## config.mk

```make
export PLATFORM = ihp-sg13g2
export DESIGN_NAME = frame_word_packer
export DESIGN_NICKNAME = d
export VERILOG_FILES = /design/src/rtl/frame_word_packer.sv
export SDC_FILE = /design/constraint.sdc
export NUM_CORES = 1
export LEC_CHECK = 0
export BUFFER_PORTS_ARGS = -buffer_cell sg13g2_buf_2
export CORE_ASPECT_RATIO = 2
export CORE_MARGIN = 20
export CORE_UTILIZATION = 50
export DETAILED_ROUTE_END_ITERATION = 10
export GPL_TIMING_DRIVEN = 1
export PLACE_DENSITY = 0.83
export SYNTH_ARGS = -nofsm -noshare
export SYNTH_HDL_FRONTEND = slang
export SYNTH_SLANG_ARGS = --single-unit
```

## constraint.sdc

```tcl
create_clock -name i_clk -period 1.6 [get_ports i_clk]
set_input_delay 0.24 -clock i_clk [delete_from_list [all_inputs] [get_ports i_clk]]
set_output_delay 0.24 -clock i_clk [all_outputs]
set_load 0.03 [all_outputs]
```

## src/rtl/frame_word_packer.sv

```systemverilog
// frame_word_packer: packs one RX port's post-SFD byte stream into words
// and fans each word out to every switch port except its own.
module frame_word_packer #(
    parameter int pDATA_WIDTH     = 8,
    parameter int pBYTES_PER_WORD = 4,
    parameter int pPORT_NUM       = 4,
    parameter int pSRC_PORT       = 0,
    parameter int pMAX_WORDS      = 384
) (
    input  logic                                   i_clk,
    input  logic                                   i_rst_n,
    input  logic [pDATA_WIDTH-1:0]                 i_data,
    input  logic                                   i_byte_valid,
    input  logic                                   i_sof,
    input  logic                                   i_eof,
    input  logic                                   i_rx_er,
    input  logic                                   i_dst_valid,
    input  logic [pPORT_NUM-1:0]                   i_dst_mask,
    output logic [pBYTES_PER_WORD*pDATA_WIDTH-1:0] o_data,
    output logic [pPORT_NUM-1:0]                   o_valid,
    output logic                                   o_sop,
    output logic                                   o_eop,
    output logic [$clog2(pBYTES_PER_WORD)-1:0]     o_empty,
    output logic [pPORT_NUM-1:0]                   o_delete,
    output logic [15:0]                            o_abort_cnt
);

    localparam int LW = $clog2(pBYTES_PER_WORD);
    localparam int WW = pBYTES_PER_WORD * pDATA_WIDTH;
    localparam int CW = $clog2(pMAX_WORDS + 1);
    localparam logic [pPORT_NUM-1:0] SRC_MASK =
        {{(pPORT_NUM-1){1'b0}}, 1'b1} << pSRC_PORT;
    localparam logic [pPORT_NUM-1:0] EN_INIT = ~SRC_MASK;

    typedef enum logic [1:0] {
        S_IDLE,
        S_PACK,
        S_DISCARD
    } state_t;

    state_t               state, state_n;
    logic [LW-1:0]        lane, lane_n, lane_b;
    logic [CW-1:0]        wcnt, wcnt_n, wcnt_b;
    logic [pPORT_NUM-1:0] en, en_n;
    logic [pPORT_NUM-1:0] sent, sent_n, sent_b;
    logic [WW-1:0]        word_q, word_n, word_b, word_w;
    logic [WW-1:0]        data_n;
    logic [pPORT_NUM-1:0] del_n;
    logic [LW-1:0]        empty_n;
    logic                 sop_n, eop_n;
    logic                 start, take, abort, emit, max_hit;

    // Next state, lane fill, mask pruning and word emission.
    always_comb begin
        state_n = state;
        lane_n  = lane;
        wcnt_n  = wcnt;
        en_n    = en;
        sent_n  = sent;
        word_n  = word_q;
        lane_b  = lane;
        wcnt_b  = wcnt;
        sent_b  = sent;
        word_b  = word_q;
        word_w  = word_q;
        data_n  = o_data;
        del_n   = '0;
        empty_n = '0;
        sop_n   = 1'b0;
        eop_n   = 1'b0;
        start   = 1'b0;
        take    = 1'b0;
        abort   = 1'b0;
        emit    = 1'b0;
        max_hit = i_byte_valid && (wcnt == CW'(pMAX_WORDS));

        unique case (state)
            S_IDLE, S_DISCARD: begin
                if (i_byte_valid && i_sof) begin
                    start = 1'b1;
                    take  = 1'b1;
                end else if (state == S_DISCARD && i_byte_valid && i_eof) begin
                    state_n = S_IDLE;
                end
            end
            S_PACK: begin
                if (i_rx_er || max_hit || (i_byte_valid && i_sof)) begin
                    abort  = 1'b1;
                    del_n  = en & sent;
                    en_n   = '0;
                    sent_n = '0;
                    lane_n = '0;
                    wcnt_n = '0;
                    word_n = '0;
                    if (i_byte_valid && i_eof) begin
                        state_n = S_IDLE;
                    end else if (i_rx_er || max_hit) begin
                        state_n = S_DISCARD;
                    end else begin
                        start = 1'b1;
                        take  = 1'b1;
                    end
                end else begin
                    if (i_dst_valid) begin
                        en_n  = en & i_dst_mask & ~SRC_MASK;
                        del_n = en & ~en_n & sent;
                        if (en_n == '0) state_n = S_DISCARD;
                    end
                    take = i_byte_valid;
                end
            end
            default: state_n = S_IDLE;
        endcase

        // A new frame always lands in lane 0 of an all-zero word.
        if (start) begin
            lane_b  = '0;
            wcnt_b  = '0;
            sent_b  = '0;
            word_b  = '0;
            en_n    = EN_INIT;
            state_n = S_PACK;
        end

        if (take) begin
            word_w = word_b;
            for (int k = 0; k < pBYTES_PER_WORD; k++) begin
                if (lane_b == LW'(k))
                    word_w[(pBYTES_PER_WORD-k)*pDATA_WIDTH-1 -: pDATA_WIDTH] = i_data;
            end
            if ((&lane_b) || i_eof) begin
                emit    = 1'b1;
                data_n  = word_w;
                sop_n   = (wcnt_b == '0);
                eop_n   = i_eof;
                // Lanes beyond lane_b are unused; ~lane_b == BPW-1-lane_b.
                empty_n = i_eof ? ~lane_b : '0;
                sent_n  = sent_b | en_n;
                lane_n  = '0;
                word_n  = '0;
                wcnt_n  = (&lane_b) ? wcnt_b + CW'(1) : wcnt_b;
                if (i_eof) state_n = S_IDLE;
            end else begin
                word_n = word_w;
                lane_n = lane_b + LW'(1);
                wcnt_n = wcnt_b;
                sent_n = sent_b;
            end
        end
    end

    // State register.
    always_ff @(posedge i_clk or negedge i_rst_n) begin
        if (!i_rst_n) state <= S_IDLE;
        else          state <= state_n;
    end

    // Datapath registers and output strobes.
    always_ff @(posedge i_clk or negedge i_rst_n) begin
        if (!i_rst_n) begin
            lane        <= '0;
            wcnt        <= '0;
            en          <= '0;
            sent        <= '0;
            word_q      <= '0;
            o_data      <= '0;
            o_valid     <= '0;
            o_sop       <= 1'b0;
            o_eop       <= 1'b0;
            o_empty     <= '0;
            o_delete    <= '0;
            o_abort_cnt <= '0;
        end else begin
            lane     <= lane_n;
            wcnt     <= wcnt_n;
            en       <= en_n;
            sent     <= sent_n;
            word_q   <= word_n;
            o_data   <= data_n;
            o_valid  <= emit ? en_n : '0;
            o_sop    <= emit & sop_n;
            o_eop    <= emit & eop_n;
            o_empty  <= emit ? empty_n : '0;
            o_delete <= del_n;
            if (abort && o_abort_cnt != 16'hFFFF)
                o_abort_cnt <= o_abort_cnt + 16'd1;
        end
    end

endmodule

```

## ihp-sg13g2_excerpts/config.mk

```make
# From ihp-sg13g2/config.mk (excerpt)
# The design's config.mk overrides what is set with ?=.
export DONT_USE_CELLS += \
sg13g2_lgcp_1 \
sg13g2_sighold \
sg13g2_slgcp_1 \
sg13g2_dfrbp_2
export IO_PLACER_V ?= Metal2
export IO_PLACER_H ?= Metal3
export CORE_MARGIN ?= 17.5
export PLACE_DENSITY ?= 0.65
export MIN_ROUTING_LAYER    ?= Metal2
export MAX_ROUTING_LAYER    ?= Metal5
```

## ihp-sg13g2_excerpts/tech.lef

```lef
# From ihp-sg13g2/lef/sg13g2_tech.lef (excerpt)
LAYER Metal1
  TYPE ROUTING ;
  DIRECTION HORIZONTAL ;
  PITCH 0.42 ;
  WIDTH 0.16 ;
END Metal1
LAYER Metal2
  TYPE ROUTING ;
  DIRECTION VERTICAL ;
  PITCH 0.48 ;
  WIDTH 0.20 ;
END Metal2
LAYER Metal3
  TYPE ROUTING ;
  DIRECTION HORIZONTAL ;
  PITCH 0.42 ;
  WIDTH 0.20 ;
END Metal3
LAYER Metal4
  TYPE ROUTING ;
  DIRECTION VERTICAL ;
  PITCH 0.48 ;
  WIDTH 0.20 ;
END Metal4
LAYER Metal5
  TYPE ROUTING ;
  DIRECTION HORIZONTAL ;
  PITCH 0.42 ;
  WIDTH 0.20 ;
END Metal5
# From ihp-sg13g2/lef/sg13g2_stdcell.lef (excerpt)
SITE CoreSite
  CLASS CORE ;
  SIZE 0.48 BY 3.78 ;
END CoreSite
```

## ihp-sg13g2_excerpts/setRC.tcl

```tcl
# From ihp-sg13g2/setRC.tcl (excerpt)
# Resistance in kohm and capacitance in pF, per um of wire. Final timing uses extracted values instead.
set_layer_rc -layer Metal2 -resistance 2.53519E-03 -capacitance 1.69121E-04
set_layer_rc -layer Metal3 -resistance 1.54329E-03 -capacitance 1.82832E-04
set_layer_rc -layer Metal4 -resistance 6.31424E-04 -capacitance 1.66454E-04
set_layer_rc -layer Metal5 -resistance 6.84051E-04 -capacitance 8.57431E-05
set_wire_rc -signal -resistance 2.07259E-03 -capacitance 1.73072E-04
set_wire_rc -clock -resistance 2.48603E-03 -capacitance 1.44812E-04
```

## ihp-sg13g2_excerpts/cells.lib

```liberty
/* Parts of the Liberty data used for synthesis and timing (excerpt, values as in the source).
   Cells: for some kinds of gate, the type with the most instances after synthesis of the first run.
   It also covers part of the worst setup path after synthesis of the first run. Some of that path's
   arcs have their delay table, with only the index points near the path's slews and loads. Of an
   arc's conditions, only those that set its delay on the path are kept. Other cells, attributes and
   tables are omitted. */
/* ihp-sg13g2/lib/sg13g2_stdcell_typ_1p20V_25C.lib */
library (sg13g2_stdcell_typ_1p20V_25C) {
  delay_model : table_lookup;
  capacitive_load_unit (1,pf);
  leakage_power_unit : "1pW";
  time_unit : "1ns";
  voltage_unit : "1V";
  input_threshold_pct_fall : 50;
  input_threshold_pct_rise : 50;
  nom_temperature : 25;
  nom_voltage : 1.2;
  output_threshold_pct_fall : 50;
  output_threshold_pct_rise : 50;
  slew_lower_threshold_pct_fall : 20;
  slew_lower_threshold_pct_rise : 20;
  slew_upper_threshold_pct_fall : 80;
  slew_upper_threshold_pct_rise : 80;
  operating_conditions (sg13g2_stdcell_typ_1p20V_25C) {
    process : 1;
    temperature : 25;
    voltage : 1.2;
  }
  lu_table_template (TIMING_DELAY_7x7ds1) {
    variable_1 : input_net_transition;
    variable_2 : total_output_net_capacitance;
  }
  cell (sg13g2_a21oi_2) {
    area : 14.5152;
    pin (Y) {
      direction : "output";
      function : "!((A1*A2)+B1)";
      timing () {
        related_pin : "A2";
        timing_sense : negative_unate;
        timing_type : combinational;
        cell_rise (TIMING_DELAY_7x7ds1) {
          index_1 ("0.0966, 0.174");
          index_2 ("0.001, 0.0468, 0.078");
          values ( \
            "0.0785486, 0.218856, 0.309313", \
            "0.0945351, 0.246691, 0.338073" \
          );
        }
      }
    }
    pin (A1) {
      direction : "input";
      capacitance : 0.00581304;
      rise_capacitance : 0.00575811;
      fall_capacitance : 0.00586796;
    }
    pin (A2) {
      direction : "input";
      capacitance : 0.00608028;
      rise_capacitance : 0.00617136;
      fall_capacitance : 0.0059892;
    }
    pin (B1) {
      direction : "input";
      capacitance : 0.00564011;
      rise_capacitance : 0.00578165;
      fall_capacitance : 0.00549856;
    }
  }
  cell (sg13g2_buf_8) {
    area : 23.5872;
    pin (X) {
      direction : "output";
      function : "A";
      timing () {
        related_pin : "A";
        timing_sense : positive_unate;
        timing_type : combinational;
        cell_rise (TIMING_DELAY_7x7ds1) {
          index_1 ("0.0186, 0.0966, 0.174, 0.3294");
          index_2 ("0.001, 0.1872");
          values ( \
            "0.0558704, 0.128711", \
            "0.0936785, 0.167695", \
            "0.118276, 0.194256", \
            "0.153844, 0.234287" \
          );
        }
      }
    }
    pin (A) {
      direction : "input";
      capacitance : 0.00856578;
      rise_capacitance : 0.00870885;
      fall_capacitance : 0.00842272;
    }
  }
  cell (sg13g2_dfrbpq_1) {
    area : 48.9888;
    cell_leakage_power : 510.516;
    pin (Q) {
      direction : "output";
      function : "IQ";
    }
    pin (CLK) {
      direction : "input";
      capacitance : 0.00276968;
      rise_capacitance : 0.00296935;
      fall_capacitance : 0.00253673;
    }
    pin (D) {
      direction : "input";
      capacitance : 0.00141962;
      rise_capacitance : 0.00140953;
      fall_capacitance : 0.00142972;
    }
    pin (RESET_B) {
      direction : "input";
      capacitance : 0.00508666;
      rise_capacitance : 0.00509659;
      fall_capacitance : 0.00507838;
    }
    ff (IQ,IQN) {
      clear : "RESET_B'";
      clocked_on : "CLK";
      next_state : "D";
    }
  }
  cell (sg13g2_mux2_1) {
    area : 18.144;
    pin (X) {
      direction : "output";
      function : "(!S*A0)+(S*A1)";
      timing () {
        related_pin : "S";
        timing_sense : negative_unate;
        timing_type : combinational;
        when : "(A0 * !A1)";
        cell_fall (TIMING_DELAY_7x7ds1) {
          index_1 ("0.0186, 0.0966");
          index_2 ("0.001, 0.0234");
          values ( \
            "0.138607, 0.204684", \
            "0.171992, 0.237997" \
          );
        }
      }
    }
    pin (A0) {
      direction : "input";
      capacitance : 0.00278055;
      rise_capacitance : 0.00282301;
      fall_capacitance : 0.00273808;
    }
    pin (A1) {
      direction : "input";
      capacitance : 0.00288461;
      rise_capacitance : 0.0029269;
      fall_capacitance : 0.00284232;
    }
    pin (S) {
      direction : "input";
      capacitance : 0.00505031;
      rise_capacitance : 0.00509659;
      fall_capacitance : 0.00500403;
    }
  }
  cell (sg13g2_nand2_1) {
    area : 7.2576;
    cell_leakage_power : 81.2456;
    pin (Y) {
      direction : "output";
      function : "!(A*B)";
    }
    pin (A) {
      direction : "input";
      capacitance : 0.00288593;
      rise_capacitance : 0.00292764;
      fall_capacitance : 0.00284422;
    }
    pin (B) {
      direction : "input";
      capacitance : 0.00297812;
      rise_capacitance : 0.00309603;
      fall_capacitance : 0.0028602;
    }
  }
  cell (sg13g2_nand2_2) {
    area : 10.8864;
    pin (Y) {
      direction : "output";
      function : "!(A*B)";
      timing () {
        related_pin : "B";
        timing_sense : negative_unate;
        timing_type : combinational;
        cell_fall (TIMING_DELAY_7x7ds1) {
          index_1 ("0.174, 0.3294");
          index_2 ("0.001, 0.0468");
          values ( \
            "0.0707263, 0.201703", \
            "0.0874377, 0.253501" \
          );
        }
      }
    }
    pin (A) {
      direction : "input";
      capacitance : 0.00559162;
      rise_capacitance : 0.00568422;
      fall_capacitance : 0.00549903;
    }
    pin (B) {
      direction : "input";
      capacitance : 0.00571313;
      rise_capacitance : 0.00595231;
      fall_capacitance : 0.00547395;
    }
  }
  cell (sg13g2_nor4_2) {
    area : 21.7728;
    pin (Y) {
      direction : "output";
      function : "!(A+B+C+D)";
      timing () {
        related_pin : "A";
        timing_sense : negative_unate;
        timing_type : combinational;
        cell_rise (TIMING_DELAY_7x7ds1) {
          index_1 ("0.0186, 0.0966, 0.174");
          index_2 ("0.001, 0.0468");
          values ( \
            "0.111204, 0.386114", \
            "0.13666, 0.41212", \
            "0.153314, 0.431654" \
          );
        }
      }
    }
    pin (A) {
      direction : "input";
      capacitance : 0.00575888;
      rise_capacitance : 0.00569235;
      fall_capacitance : 0.0058254;
    }
    pin (B) {
      direction : "input";
      capacitance : 0.00571716;
      rise_capacitance : 0.00569981;
      fall_capacitance : 0.0057345;
    }
    pin (C) {
      direction : "input";
      capacitance : 0.00567206;
      rise_capacitance : 0.00570015;
      fall_capacitance : 0.00564397;
    }
    pin (D) {
      direction : "input";
      capacitance : 0.00553397;
      rise_capacitance : 0.00571868;
      fall_capacitance : 0.00534926;
    }
  }
  cell (sg13g2_o21ai_1) {
    area : 9.072;
    cell_leakage_power : 126.64;
    pin (Y) {
      direction : "output";
      function : "!((A1+A2)*B1)";
    }
    pin (A1) {
      direction : "input";
      capacitance : 0.00337155;
      rise_capacitance : 0.00346418;
      fall_capacitance : 0.00327892;
    }
    pin (A2) {
      direction : "input";
      capacitance : 0.0033406;
      rise_capacitance : 0.00352754;
      fall_capacitance : 0.00315366;
    }
    pin (B1) {
      direction : "input";
      capacitance : 0.00320963;
      rise_capacitance : 0.00329962;
      fall_capacitance : 0.00311964;
    }
  }
}
```

# Word-level counts from Yosys, hierarchy flattened
# Index checks and enable logic that the tools add are counted.
# classes
add_sub_neg	3
n_eq_ne	7
mux	64
n_bitwise	9
reduce_logical	19
# op_table
operator	count
$mux 32	5
$mux 9	6
$mux 4	13
$mux 2	20
$mux 8	4
$add 16x1->16 const B	1
$and 4x4->4	4
$ne 16x16->1 const B	1
$mux 1	13
$add 9x1->9 const B	1
$eq 9x9->1 const B	1
$logic_not 9->1	1
$eq 2x2->1 const B	3
$logic_and 1x1->1	6
$reduce_and 2->1	3
$eq 2x1->1 const B	2
$logic_not 2->1	2
$logic_not 4->1	1
$not 4->4	1
$or 4x4->4	1
$pmux 1 s2	2
$pmux 2 s2	1
$reduce_bool 2->1	2
$logic_or 1x1->1	3
other kinds (4)	5
# totals
register_bits	113
input_bits	19
output_inout_bits	60

# Logic depth before layout (Yosys ltp)
# Gate-level depths: netlist of the first run.
# logic_depth
ltp_word	13
depth_mapped	9

# Worst setup path after synthesis of the first run
# OpenSTA, ideal clock, no wires.
# synth_timing
kind	input-to-reg
start	in i_byte_valid
end	reg o_data[0]
setup_ns	0.122
arrival_ns	1.189
path_slack_ns	0.289
stages	7
path_buffers	2
path_cell_list	buf_8 > inv_1 > nor4_2 > nand2_2 > a21oi_2 > buf_8 > mux2_1
# synth_via
elab_chain_len	10
# synth_rtl
element	line_no	text
start, declared	13	input logic i_byte_valid,
$logic_and 1x1->1	75	max_hit = i_byte_valid && (wcnt == CW'(pMAX_WORDS));
$logic_or 1x1->1	87, 97	
$mux 1	97	end else if (i_rx_er || max_hit) begin
$mux 1	95	if (i_byte_valid && i_eof) begin
$mux 1	87	if (i_rx_er || max_hit || (i_byte_valid && i_sof)) begin
$pmux 1 s2	77	unique case (state)
$mux 2	116	if (start) begin
$reduce_and 2->1	131	if ((&lane_b) || i_eof) begin
$logic_or 1x1->1	131	
$reduce_and 2->1 (no source line)	n/a	
end signal, assigned	179	o_data <= data_n;
end, declared	19	output logic [pBYTES_PER_WORD*pDATA_WIDTH-1:0] o_data,
# Several ways; a longest one is shown, not always the timed one.
# A chain may end at the register's enable or synchronous reset.

# Worst setup path after layout of the first run
# layout_timing
start	reg wcnt[5]
end	reg o_abort_cnt[8]
# layout_via
elab_chain_len	7
# layout_rtl
element	line_no	text
start, declared	43	logic [CW-1:0] wcnt, wcnt_n, wcnt_b;
start signal, assigned	175	wcnt <= wcnt_n;
$eq 9x9->1	75	
$logic_and 1x1->1	75	
$logic_or 1x1->1 (2 in series)	87	
$mux 1	87	
$mux 1	77	
$logic_and 1x1->1	185	if (abort && o_abort_cnt != 16'hFFFF)
end signal, assigned	186	o_abort_cnt <= o_abort_cnt + 16'd1;
end, declared	25	output logic [15:0] o_abort_cnt
# Every way passes these cells.

# Use of the excerpt's cells after synthesis of the first run
# synth_cell_usage
cell_type	count	total_area_um2
dfrbpq_1	113	5535.7
nand2_1	84	609.6
o21ai_1	50	453.6
mux2_1	33	598.8
buf_8	6	141.5
nor4_2	5	108.9
a21oi_2	4	58.1
nand2_2	1	10.9
other types (29)	262	2485.2
all cells	558	10002.3

# Cell delays on the worst setup path before layout of the first run
# OpenSTA, ideal clock, no wires.
# synth_path_start
kind	input-to-reg
input_arrival_ns	0.2400
# synth_arcs
cell_type	arc	edge_in_out	input_transition_ns	output_load_pF	cell_delay_ns	t_out_ns
buf_8	A->X	rise->rise	0.0000	0.0236	0.0556	0.2956
inv_1	A->Y	rise->fall	0.0244	0.0114	0.0466	0.3423
nor4_2	A->Y	fall->rise	0.0416	0.0184	0.2233	0.5656
nand2_2	B->Y	rise->fall	0.2155	0.0232	0.1431	0.7087
a21oi_2	A2->Y	fall->rise	0.1007	0.0363	0.1881	0.8968
buf_8	A->X	rise->rise	0.1820	0.0510	0.1405	1.0373
mux2_1	S->X	rise->fall	0.0452	0.0014	0.1513	1.1886
# synth_capture
arrival_ns	1.1886
required_time_ns	1.4776
path_slack_ns	0.2890

==> impl_results.md, run 1 <==
* Leakage at between 500 and 600 nW
* CP Max Fanout at 7
* Clock share of power at approximately 43%
* Final setup viols at 0
* TritonCTS Sinks at 113
* Io pins at 79
* Mapped Area at 0.01000 mm²
* Average size of a mapped cell at 17.93 µm²
* Antenna Cells at 0
* DR vias at 4,688
* Mapped Cells at around 560
* RSZ-0062 raised after global routing: false
* Num CTS Buffers at approximately 50
* Critical Path End Type: register
* Largest net degree at the start of global routing at 17
* CTS tree: done
* Setup crit start kind: register
* Final-report hold violation count at 0
* Routed wire length at 20.49 mm
* Seq. cell area at approximately 0.0055 mm²
* CP Class: register to register
* Max VDD drop at just over 10 mV
* Failing checks: fanout limit
* Detail Route Antenna Nets at 0
* Status: finished, violations left
* Multi-input logic area at about 0.0037 mm²
* Reg2Reg Depth at 8
* Die Span Y at about 240 µm
* Switching part of the total at between 20% and 30%
* TNS Setup at 0 ns
* Max-slew headroom at between 80% and 90%
* CP arrival at 1.73 ns
* Clk slew on worst S/H paths at around 0.030 ns
* # rows at between 50 and 60
* Worst-margin pin slew at between 0.4 and 0.5 ns
* Crit path time final at between 1 and 1.5 ns
* Post-synthesis sequential area ratio at 55.34%
* Worst hold path cell count at 2
* Mapped Nets at between 500 and 600
* Distinct cells, synth at 37
* Initial antenna violation count at 0
* CTS Buffer Depth at 3
* Count of pins over their slew limit at 0
* YS warnings at 1
* Max-fanout violation count at 1
* Layout area overhead at 23.62%
* # Taps at 0
* Final HPWL DP at approximately 15 mm
* DR pass1 iterations at 4
* CTS Root Cell: buf_8
* Die area at between 0.03 and 0.04 mm²
* Drc violations at 0
* Gr ovfl total at 0
* All-Layer GR Usage at roughly 8.5%
* Design Power at ~9.6 mW
* WL/cell at 28.50 µm
* Share of cells above drive strength 1 at ~22%
* DRT iter0 DRCs at 336
* H-tree Lvls at 5
* Synthesized flop and latch total at roughly 110
* Layout net count at ~730
* Cts hold-fix bufs at 0
* Worst-Skew Late Latency at roughly 0.37 ns
* Power Dens Cells at ~770 mW/mm²
* Max Cap Violations at 0
* Reg power frac at 46.2%
* Core outline area at just under 0.02 mm²
* Filler instances at between 900 and 1,000
* Logic pwr share at 10.5%
* WP data required at 1.84 ns
* P_sw at roughly 1.9 mW
* First-pass GRT wire length at between 30 and 40 mm
* Max Freq at around 670 MHz
* Ys flop type: dfrbpq_1
* Die W at 140.0 µm
* Final worst path period share at 93.35%
* Initial Util at about half
* Final Skew at 0.004653 ns
* Internal cell power at ~7.6 mW
* Port Buffers at 77
* Vias in the first global route at between 4,000 and 5,000
* Worst hold path type: primary input to register
* Mean number of vias per cell at 6.520
* RePlAce Congestion at approximately 0.54
## Yosys cell counts (2+ instances only)
| cell type | instances | share of area [%] |
|---|---|---|
| a21o_1 | 7 | 0.89 |
| a21oi_1 | 41 | 3.7 |
| a21oi_2 | 4 | 0.58 |
| a221oi_1 | 8 | 1.2 |
| a22oi_1 | 13 | 1.4 |
| and2_1 | 12 | 1.1 |
| and3_1 | 5 | 0.63 |
| and4_1 | 3 | 0.44 |
| and4_2 | 2 | 0.33 |
| buf_1 | 26 | 1.9 |
| buf_2 | 11 | 1.0 |
| buf_8 | 6 | 1.4 |
| dfrbpq_1 | 113 | 55 |
| inv_1 | 42 | 2.3 |
| mux2_1 | 33 | 6.0 |
| nand2_1 | 84 | 6.1 |
| nand2b_1 | 6 | 0.54 |
| nand3_1 | 16 | 1.5 |
| nand3b_1 | 3 | 0.38 |
| nand4_1 | 15 | 1.6 |
| nor2_1 | 12 | 0.87 |
| nor2b_1 | 3 | 0.27 |
| nor3_1 | 6 | 0.54 |
| nor4_1 | 5 | 0.54 |
| nor4_2 | 5 | 1.1 |
| o21ai_1 | 50 | 4.5 |
| or2_1 | 5 | 0.45 |
| xnor2_1 | 12 | 1.7 |
| xor2_1 | 2 | 0.29 |
## cell usage in the layout (no fill, tap or decap), types with 4 or more instances in the layout
cell type	instances
buf_2	86
o21ai_1	50
a221oi_1	8
xnor2_1	12
buf_8	37
nand2_1	84
nand2b_1	6
dfrbpq_1	113
nor3_1	6
nand4_1	15
a21oi_1	41
buf_16	16
a21o_1	7
and2_1	12
inv_1	57
nor4_2	5
and3_1	4
a22oi_1	13
nor4_1	5
a21oi_2	4
mux2_1	33
nor2_1	12
buf_1	50
or2_1	5
nand3_1	16
## area by class of cell
type                       count  area share, %
clock inverter                15         0.6603
multi-input combinational    358          30.32
clock buffer                  49          12.16
inverter                      42          1.849
sequential                   113          44.77
timing repair buffer         142          10.24
## worst max-delay path, stage by stage (launching register included)
cell      delay, ns
dfrbpq_1       0.22
nor4_2         0.18
buf_1          0.13
nand4_1        0.11
buf_2          0.15
a221oi_1       0.16
buf_2          0.14
nand4_1        0.16
xnor2_1        0.12
## path summary, 6_finish.rpt
path / start / end / slack [ns]
max in group asynchronous: i_rst_n / o_abort_cnt[5] / 0.93
worst min register to register: word_q[4] / word_q[4] / 0.27
min in group asynchronous: i_rst_n / o_data[8] / 0.12
worst min-delay path: i_eof / lane[0] / 0.07
worst max-delay path: wcnt[5] / o_abort_cnt[8] / 0.11
worst max register to register: wcnt[5] / o_abort_cnt[8] / 0.11
## power groups by stage
stage | registers, mW | clock network [mW] | logic (mW)
after floorplan | 4.61 | 0 | 0.442
after global placement | 4.43 | 0 | 0.974
after detailed placement | 4.45 | 0 | 1.00
after CTS | 4.42 | 4.15 | 1.01
after global routing | 4.45 | 4.32 | 1.08
final | 4.42 | 4.14 | 1.01
## metal layers
layer | wire, µm | GRT usage (%) | part of all wire, % | up-vias
Metal1 | - | - | - | 2312
Metal2 | 11430 | 24.50 | 56 | 2182
Metal3 | 7769 | 10.80 | 38 | 194
Metal4 | 1293 | 0.4542 | 6.3 | 0
Metal5 | 0 | 0 | 0 | -
## cell families after synthesis
group / share of synthesized area (%)
AOI/OAI and AO/OA: 12.29
buffers and inverters: 7.183
and+or+nand+nor: 17.16
muxes: 5.986
xor gates and xnor gates: 2.032
DFF: 55.34
## registers in the layout (all words and copies together) (netlist names), 2 cells and up
register / cells
word_q: 32
o_valid: 4
o_empty: 2
state: 2
sent: 4
lane: 2
en: 4
o_data: 32
wcnt: 9
o_delete: 4
o_abort_cnt: 16
## timing repair
action / 4_1_cts / 5_1_grt
resized for setup: 0 / 2
endpoints found under the setup margin: 0 / 3
setup buffers: 0 / 1
## metrics by stage
step	util, %	instance area [µm²]	std cells	hold WS [ns]	setup slack [ns]
6_report	63.01	12370	719	0.07135	0.1064
5_1_grt	63.01	12370	719	0.05914	0.01139
4_1_cts	62.95	12350	718	0.05386	0.05995
3_5_place_dp	54.87	10770	654	0.2645	0.06121
3_3_place_gp	54.87	10770	654	0.2637	0.1047
2_1_floorplan	-	10000	558	0.2487	0.2890
Note: power is estimated with default switching activity, not from simulation.
==> inputs of run 2 (changes only) <==
--- a/config.mk
+++ b/config.mk
@@ -8,10 +8,11 @@
 export BUFFER_PORTS_ARGS = -buffer_cell sg13g2_buf_2
 export CORE_ASPECT_RATIO = 2
 export CORE_MARGIN = 20
-export CORE_UTILIZATION = 50
+export CORE_UTILIZATION = 25
 export DETAILED_ROUTE_END_ITERATION = 10
 export GPL_TIMING_DRIVEN = 1
-export PLACE_DENSITY = 0.83
+export PLACE_DENSITY = 0.51
+export REMOVE_ABC_BUFFERS = 1
 export SYNTH_ARGS = -nofsm -noshare
 export SYNTH_HDL_FRONTEND = slang
 export SYNTH_SLANG_ARGS = --single-unit
==> impl_results.md, run 2 (synthesis gave the netlist of run 1 again) <==
* Status: finished, violations left
* Failing checks: fanout limit
* Leakage at 1736 nW (+220%)
* Gr ovfl total at 0 (unchanged)
* Max-slew headroom at 85.16% (+3.6 points)
* Worst-Skew Late Latency at 0.29 ns (-0.08 ns)
* Io pins at 79 (unchanged)
* Final-report hold violation count at 0 (unchanged)
* Reg power frac at 39.1% (-7.1 points)
* Die area at 0.05858 mm² (+74%)
* Initial Util at 25.34% (-26 points)
* DR vias at 4,426 (-5.6%)
* Placed Area at 0.01094 mm² (+1.6%)
* Slowest stage cell, crit path: dfrbpq_1
* H-tree Lvls at 5 (unchanged)
* Logic pwr share at 9.1% (-1.4 points)
* Vias in the first global route at 4,730 (+3.1%)
* Critical Path End Type: register
* Clk slew on worst S/H paths at 0.02 ns (about the same)
* First-pass GRT wire length at 33.96 mm (+6.9%)
* CTS tree: done
* CP Buf/Inv Count at 1 (-2)
* Power Dens Cells at 851.4 mW/mm² (+10%)
* Die Span Y at 322.9 µm (+35%)
* Top Registers: o_data x32, word_q x32, o_abort_cnt x16
* Commonest non-fill, non-tap cell in the layout: dfrbpq_1
* Worst hold path type: primary input to register
* Mean number of vias per cell at 5.981 (-8.3%)
* RSZ-0062 raised after global routing: false
* Max-fanout violation count at 1 (unchanged)
* Max Freq at 691.4 MHz (+3.3%)
* All-Layer GR Usage at 5.267% (-3.2 points)
* P_sw at 2.186 mW (+13%)
* TNS Setup at 0 ns (unchanged)
* Max Cap Violations at 0 (unchanged)
* Setup crit start kind: register
* Worst-margin pin slew at 0.3722 ns (-0.08981 ns)
* RePlAce Congestion at 0.5221 (-3.8%)
* Crit path time final at 1.446 ns (-0.04729 ns)
* CTS Buffer Depth at 3 (unchanged)
* Final non-filler cell area at 0.01329 mm² (+7.5%)
* WP data required at 1.76 ns (-0.08 ns)
* Die W at 181.4 µm (+30%)
* Commonest non-fill, non-tap cells in the layout: dfrbpq_1 (113), buf_2 (90), nand2_1 (84)
* Layout area overhead at 32.85%
* CTS Root Cell: buf_16
* Final setup viols at 0 (unchanged)
* Drc violations at 0 (unchanged)
* Port Buffers at 77 (unchanged)
* Layout net count at 746 (+2.9%)
* Resized Gates After CTS at 0 (unchanged)
* Final Skew at 0.008744 ns (+0.004091 ns)
* Crit path max-delay family: compound AO/OA/AOI/OAI gates
* Core outline area at 0.03947 mm² (+100%)
* Worst stage delay on the critical path at 0.24 ns (+0.02 ns)
* CP Class: register to register
* Internal cell power at 9.127 mW (+20%)
* WL/cell at 29.87 µm (+4.8%)
* # Taps at 0 (unchanged)
* TritonCTS Sinks at 113 (unchanged)
* Antenna Cells at 0 (unchanged)
* Num CTS Buffers at 49 (unchanged)
* Share of cells above drive strength 1 at 22.43% (+0.46 points)
* DR pass1 iterations at 4 (unchanged)
* Clock share of power at 51.8% (+8.5 points)
* Routed wire length at 22.11 mm (+7.9%)
* CP Max Fanout at 7 (unchanged)
* # rows at 74 (+42%)
* CP Cell Sequence: nor2b_2 > o21ai_1 > a221oi_1 > buf_1 > nand4_1 > xnor2_1
* Switching part of the total at 19.32% (-0.92 points)
* Largest net degree at the start of global routing at 17 (unchanged)
* Final worst path period share at 90.40% (-3.0 points)
* Final Hold Slack at 0.1647 ns (+0.09334 ns)
* Detail Route Antenna Nets at 0 (unchanged)
* Cts hold-fix bufs at 0 (unchanged)
* Final HPWL DP at 16.55 mm (+7.4%)
* Count of pins over their slew limit at 0 (unchanged)
* CP arrival at 1.61 ns (-0.12 ns)
* Initial antenna violation count at 0 (unchanged)
* DRT iter0 DRCs at 225 (-33%)
* Max VDD drop at 20.32 mV (+96%)
[run 2: power by group through the flow]
stage / Combinational [mW] / Clock [mW] / Sequential [mW]
floorplan: 0.370 / 0 / 4.62
global placement: 1.03 / 0 / 4.45
detailed placement: 1.03 / 0 / 4.45
CTS: 1.04 / 5.92 / 4.43
global route: 1.13 / 6.08 / 4.46
finish: 1.03 / 5.86 / 4.42
[run 2: layer usage]
layer	part of all wire [%]	global-route usage, %	wire length (µm)
Metal2	55	14.04	12170
Metal4	2.6	0	572
Metal5	0	0	0
Metal3	42	7.792	9361
[run 2: per-stage QoR]
stage / worst slack, ns / instances / power, mW / utilization, %
after floorplan: -0.1684 / 513 / 4.991 / -
after global placement: 0.04569 / 673 / 5.476 / 27.73
after detailed placement: 0.03772 / 673 / 5.486 / 27.73
after CTS: 0.07872 / 737 / 11.39 / 33.56
after global routing: 0.01239 / 740 / 11.67 / 33.66
final: 0.1537 / 740 / 11.31 / 33.66
[run 2: final cells by class]
| class | instances | area (µm²) |
|---|---|---|
| Multi-Input combinational cell | 358 | 3749 |
| Timing Repair Buffer | 163 | 1471 |
| Clock inverter | 15 | 81.65 |
| Fill cell | 2541 | 26190 |
| Inverter | 42 | 228.6 |
| Sequential cell | 113 | 5536 |
| Clock buffer | 49 | 2223 |
[run 2: final timing paths]
check,cells after the start,from,slack (ns),end
hold reg to reg,1,word_q[4],0.27,word_q[4]
hold / removal,2,i_eof,0.16,lane[0]
max in group asynchronous,3,i_rst_n,0.88,o_data[3]
setup / recovery,6,state[0],0.15,o_abort_cnt[8]
setup reg to reg,6,state[0],0.15,o_abort_cnt[8]
min in group asynchronous,1,i_rst_n,0.22,word_q[5]
[run 2: worst reg2reg max path: stages, from the launching register on]
cell and delay (ns):
dfrbpq_1 0.24, nor2b_2 0.22, o21ai_1 0.24, a221oi_1 0.20, buf_1 0.17, nand4_1 0.15, xnor2_1 0.11
[run 2: timing repair]
item                                    4_1_cts  5_1_grt
endpoints found under the setup margin        0       34
setup buffers                                 0        3
endpoints found under the hold margin         0        0
==> inputs of run 3 (changes only) <==
--- a/config.mk
+++ b/config.mk
@@ -11,8 +11,9 @@
 export CORE_UTILIZATION = 25
 export DETAILED_ROUTE_END_ITERATION = 10
 export GPL_TIMING_DRIVEN = 1
-export PLACE_DENSITY = 0.51
+export PLACE_DENSITY = 0.53
 export REMOVE_ABC_BUFFERS = 1
 export SYNTH_ARGS = -nofsm -noshare
 export SYNTH_HDL_FRONTEND = slang
 export SYNTH_SLANG_ARGS = --single-unit
+export TNS_END_PERCENT = 10
==> constraint.sdc (replaced) <==
create_clock -name i_clk -period 1.2 [get_ports i_clk]
set_input_delay 0.18 -clock i_clk [delete_from_list [all_inputs] [get_ports i_clk]]
set_output_delay 0.18 -clock i_clk [all_outputs]
set_load 0.03 [all_outputs]
==> impl_results.md, run 3 (synthesis gave the netlist of run 1 again) <==
* Final Skew at 0.03309 ns (+0.02434 ns)
* Num CTS Buffers at 49 (unchanged)
* # rows at 74 (unchanged)
* Max Cap Violations at 0 (unchanged)
* CTS tree: done
* CP arrival at 1.50 ns (-0.11 ns)
* Final HPWL DP at 17.13 mm (+3.5%)
* TritonCTS Sinks at 113 (unchanged)
* Clock share of power at 51.3% (-0.5 points)
* WL/cell at 28.13 µm (-5.8%)
* Clk slew on worst S/H paths at 0.02 ns (about the same)
* DRT iter0 DRCs at 179 (-20%)
* Final WS setup at -0.1311 ns (-0.2848 ns)
* Seq. cell area at 0.005545 mm² (+0.16%)
* Post-route insts no fill at 814 (+10%)
* Switching part of the total at 19.61% (+0.29 points)
* Max VDD drop at 10.53 mV (-48%)
* Layout area overhead at 43.99%
* Worst hold path type: primary input to register
* CP Max Fanout at 8 (+1)
* Failing checks: fanout limit, setup timing
* Status: finished, violations left
* Drc violations at 0 (unchanged)
* Antenna Cells at 0 (unchanged)
* Setup crit start: wcnt[2]
* Final-report hold violation count at 0 (unchanged)
* Metal3 wire length at 9.381 mm (+0.21%)
* Max Freq at 751.2 MHz (+8.7%)
* # Taps at 0 (unchanged)
* Filler instances at 2,492 (-1.9%)
* CTS Buffer Depth at 3 (unchanged)
* Top Registers: o_data x32, word_q x32, o_abort_cnt x16
* Top routing layer used: Metal4
* Core outline area at 0.03947 mm² (unchanged)
* Final non-filler cell area at 0.01440 mm² (+8.4%)
* DR WL Metal4 at 566 µm (-1.0%)
* Commonest non-fill, non-tap cells in the layout: dfrbpq_1 (108), buf_1 (104), buf_2 (95)
* Detail Route Antenna Nets at 0 (unchanged)
* Mean number of vias per cell at 5.784 (-3.3%)
* WP data required at 1.37 ns (-0.39 ns)
* CP Class: register to register
* Initial antenna violation count at 0 (unchanged)
* Worst-Skew Late Latency at 0.30 ns (about the same)
* Commonest non-fill, non-tap cell in the layout: dfrbpq_1
* Die W at 181.4 µm (unchanged)
* Multi-input logic area at 0.003874 mm² (+3.3%)
* R2R Path Start: wcnt[2]
* Setup crit start kind: register
* Largest net degree at the start of global routing at 17 (unchanged)
* P_sw at 3.008 mW (+38%)
* Final setup viols at 84 (+84)
* Capture point of the critical path: word_q[28]
* Crit path time final at 1.331 ns (-0.1152 ns)
* RePlAce Congestion at 0.5043 (-3.4%)
* Initial Util at 25.34% (unchanged)
* RSZ-0062 raised after global routing: true
* Worst hold path cell count at 3 (+1)
* DR pass1 iterations at 4 (unchanged)
* Final Hold Slack at 0.1203 ns (-0.04434 ns)
* Vias in the first global route at 4,967 (+5.0%)
* Io pins at 79 (unchanged)
* All-Layer GR Usage at 5.408% (+0.14 points)
* Gr ovfl total at 0 (unchanged)
* Leakage at 1687 nW (-2.8%)
* Reg2Reg Depth at 9 (+3)
* Port Buffers at 77 (unchanged)
* Reg power frac at 38.3% (-0.8 points)
* Logic pwr share at 10.5% (+1.4 points)
* Routed wire length at 22.90 mm (+3.6%)
* Metal2 wire length at 12.95 mm (+6.4%)
* Placed Cells at 736 (+9.4%)
* Die Span Y at 322.9 µm (unchanged)
* Internal cell power at 12.33 mW (+35%)
* First-pass GRT wire length at 35.20 mm (+3.6%)
* DR vias at 4,708 (+6.4%)
* Pre-CTS WS at -0.2132 ns (-0.2509 ns)
* Final worst path period share at 110.9% (+21 points)
* Share of cells above drive strength 1 at 27.76% (+5.3 points)
* H-tree Lvls at 5 (unchanged)
* Max-slew headroom at 85.40% (+0.24 points)
* Count of pins over their slew limit at 0 (unchanged)
* Worst R2R Setup Slack at -0.13 ns (-0.28 ns)
* Critical Path End Type: register
* Power Dens Cells at 1065 mW/mm² (+25%)
* Die area at 0.05858 mm² (unchanged)
* Layout net count at 820 (+9.9%)
* Worst-margin pin slew at 0.3661 ns (-0.006074 ns)
* Terminus of the critical flop-to-flop path: word_q[28]
* Placed Area at 0.01154 mm² (+5.4%)
* CTS Root Cell: buf_16
* Max-fanout violation count at 1 (unchanged)
==> run 3: power groups by stage <==
stage	combinational (mW)	sequential (mW)	clock [mW]
final	1.61	5.87	7.86
after global routing	1.76	5.92	8.19
after CTS	1.57	5.87	7.94
after detailed placement	1.52	5.91	0
after global placement	1.52	5.90	0
after floorplan	0.493	6.16	0
==> run 3: worst max-delay path, stage by stage, from the launching register on <==
cell	delay, ns
dfrbpq_2	0.18
nor4_2	0.14
buf_2	0.13
nand3_1	0.08
buf_4	0.10
a21o_2	0.19
buf_1	0.09
o21ai_1	0.09
buf_4	0.14
o21ai_1	0.06
==> run 3: area by class of cell <==
class	instances	area share (%)
clock buffers	49	15.43
clock inverters	15	0.5669
inverters	42	1.587
multi-input cells	358	26.90
flip-flops and latches	113	38.50
repair buffers	237	17.02
==> run 3: per-layer routing <==
metal	global-route usage [%]	up-vias
Metal3	7.816	66
Metal1	-	2507
Metal4	0	0
Metal5	0	-
Metal2	14.66	2135
==> run 3: timing repair <==
| item | CTS | global route |
|---|---|---|
| cloned | 0 | 0 |
| hold buffers | 0 | 0 |
| setup buffers | 4 | 11 |
| resized for setup | 30 | 30 |
| pin swaps | 30 | 21 |
| endpoints found under the setup margin | 105 | 111 |
==> run 3: how the worst min path moves through the flow <==
stage | from | end
after detailed placement | word_q[7] | word_q[7]
final | i_dst_valid | o_delete[2]
after global routing | i_data[7] | word_q[31]
after global placement | word_q[3] | word_q[3]
after CTS | i_dst_valid | o_delete[2]
after floorplan | en[0] | o_delete[0]
==> run 3: per-stage QoR <==
step | util, % | setup TNS (ns) | total power, mW
after floorplan | - | -28.58 | 6.655
after global placement | 29.23 | -15.21 | 7.423
after detailed placement | 29.23 | -15.45 | 7.426
after CTS | 35.77 | -6.093 | 15.39
after global routing | 36.49 | -18.11 | 15.87
final | 36.49 | -7.036 | 15.34
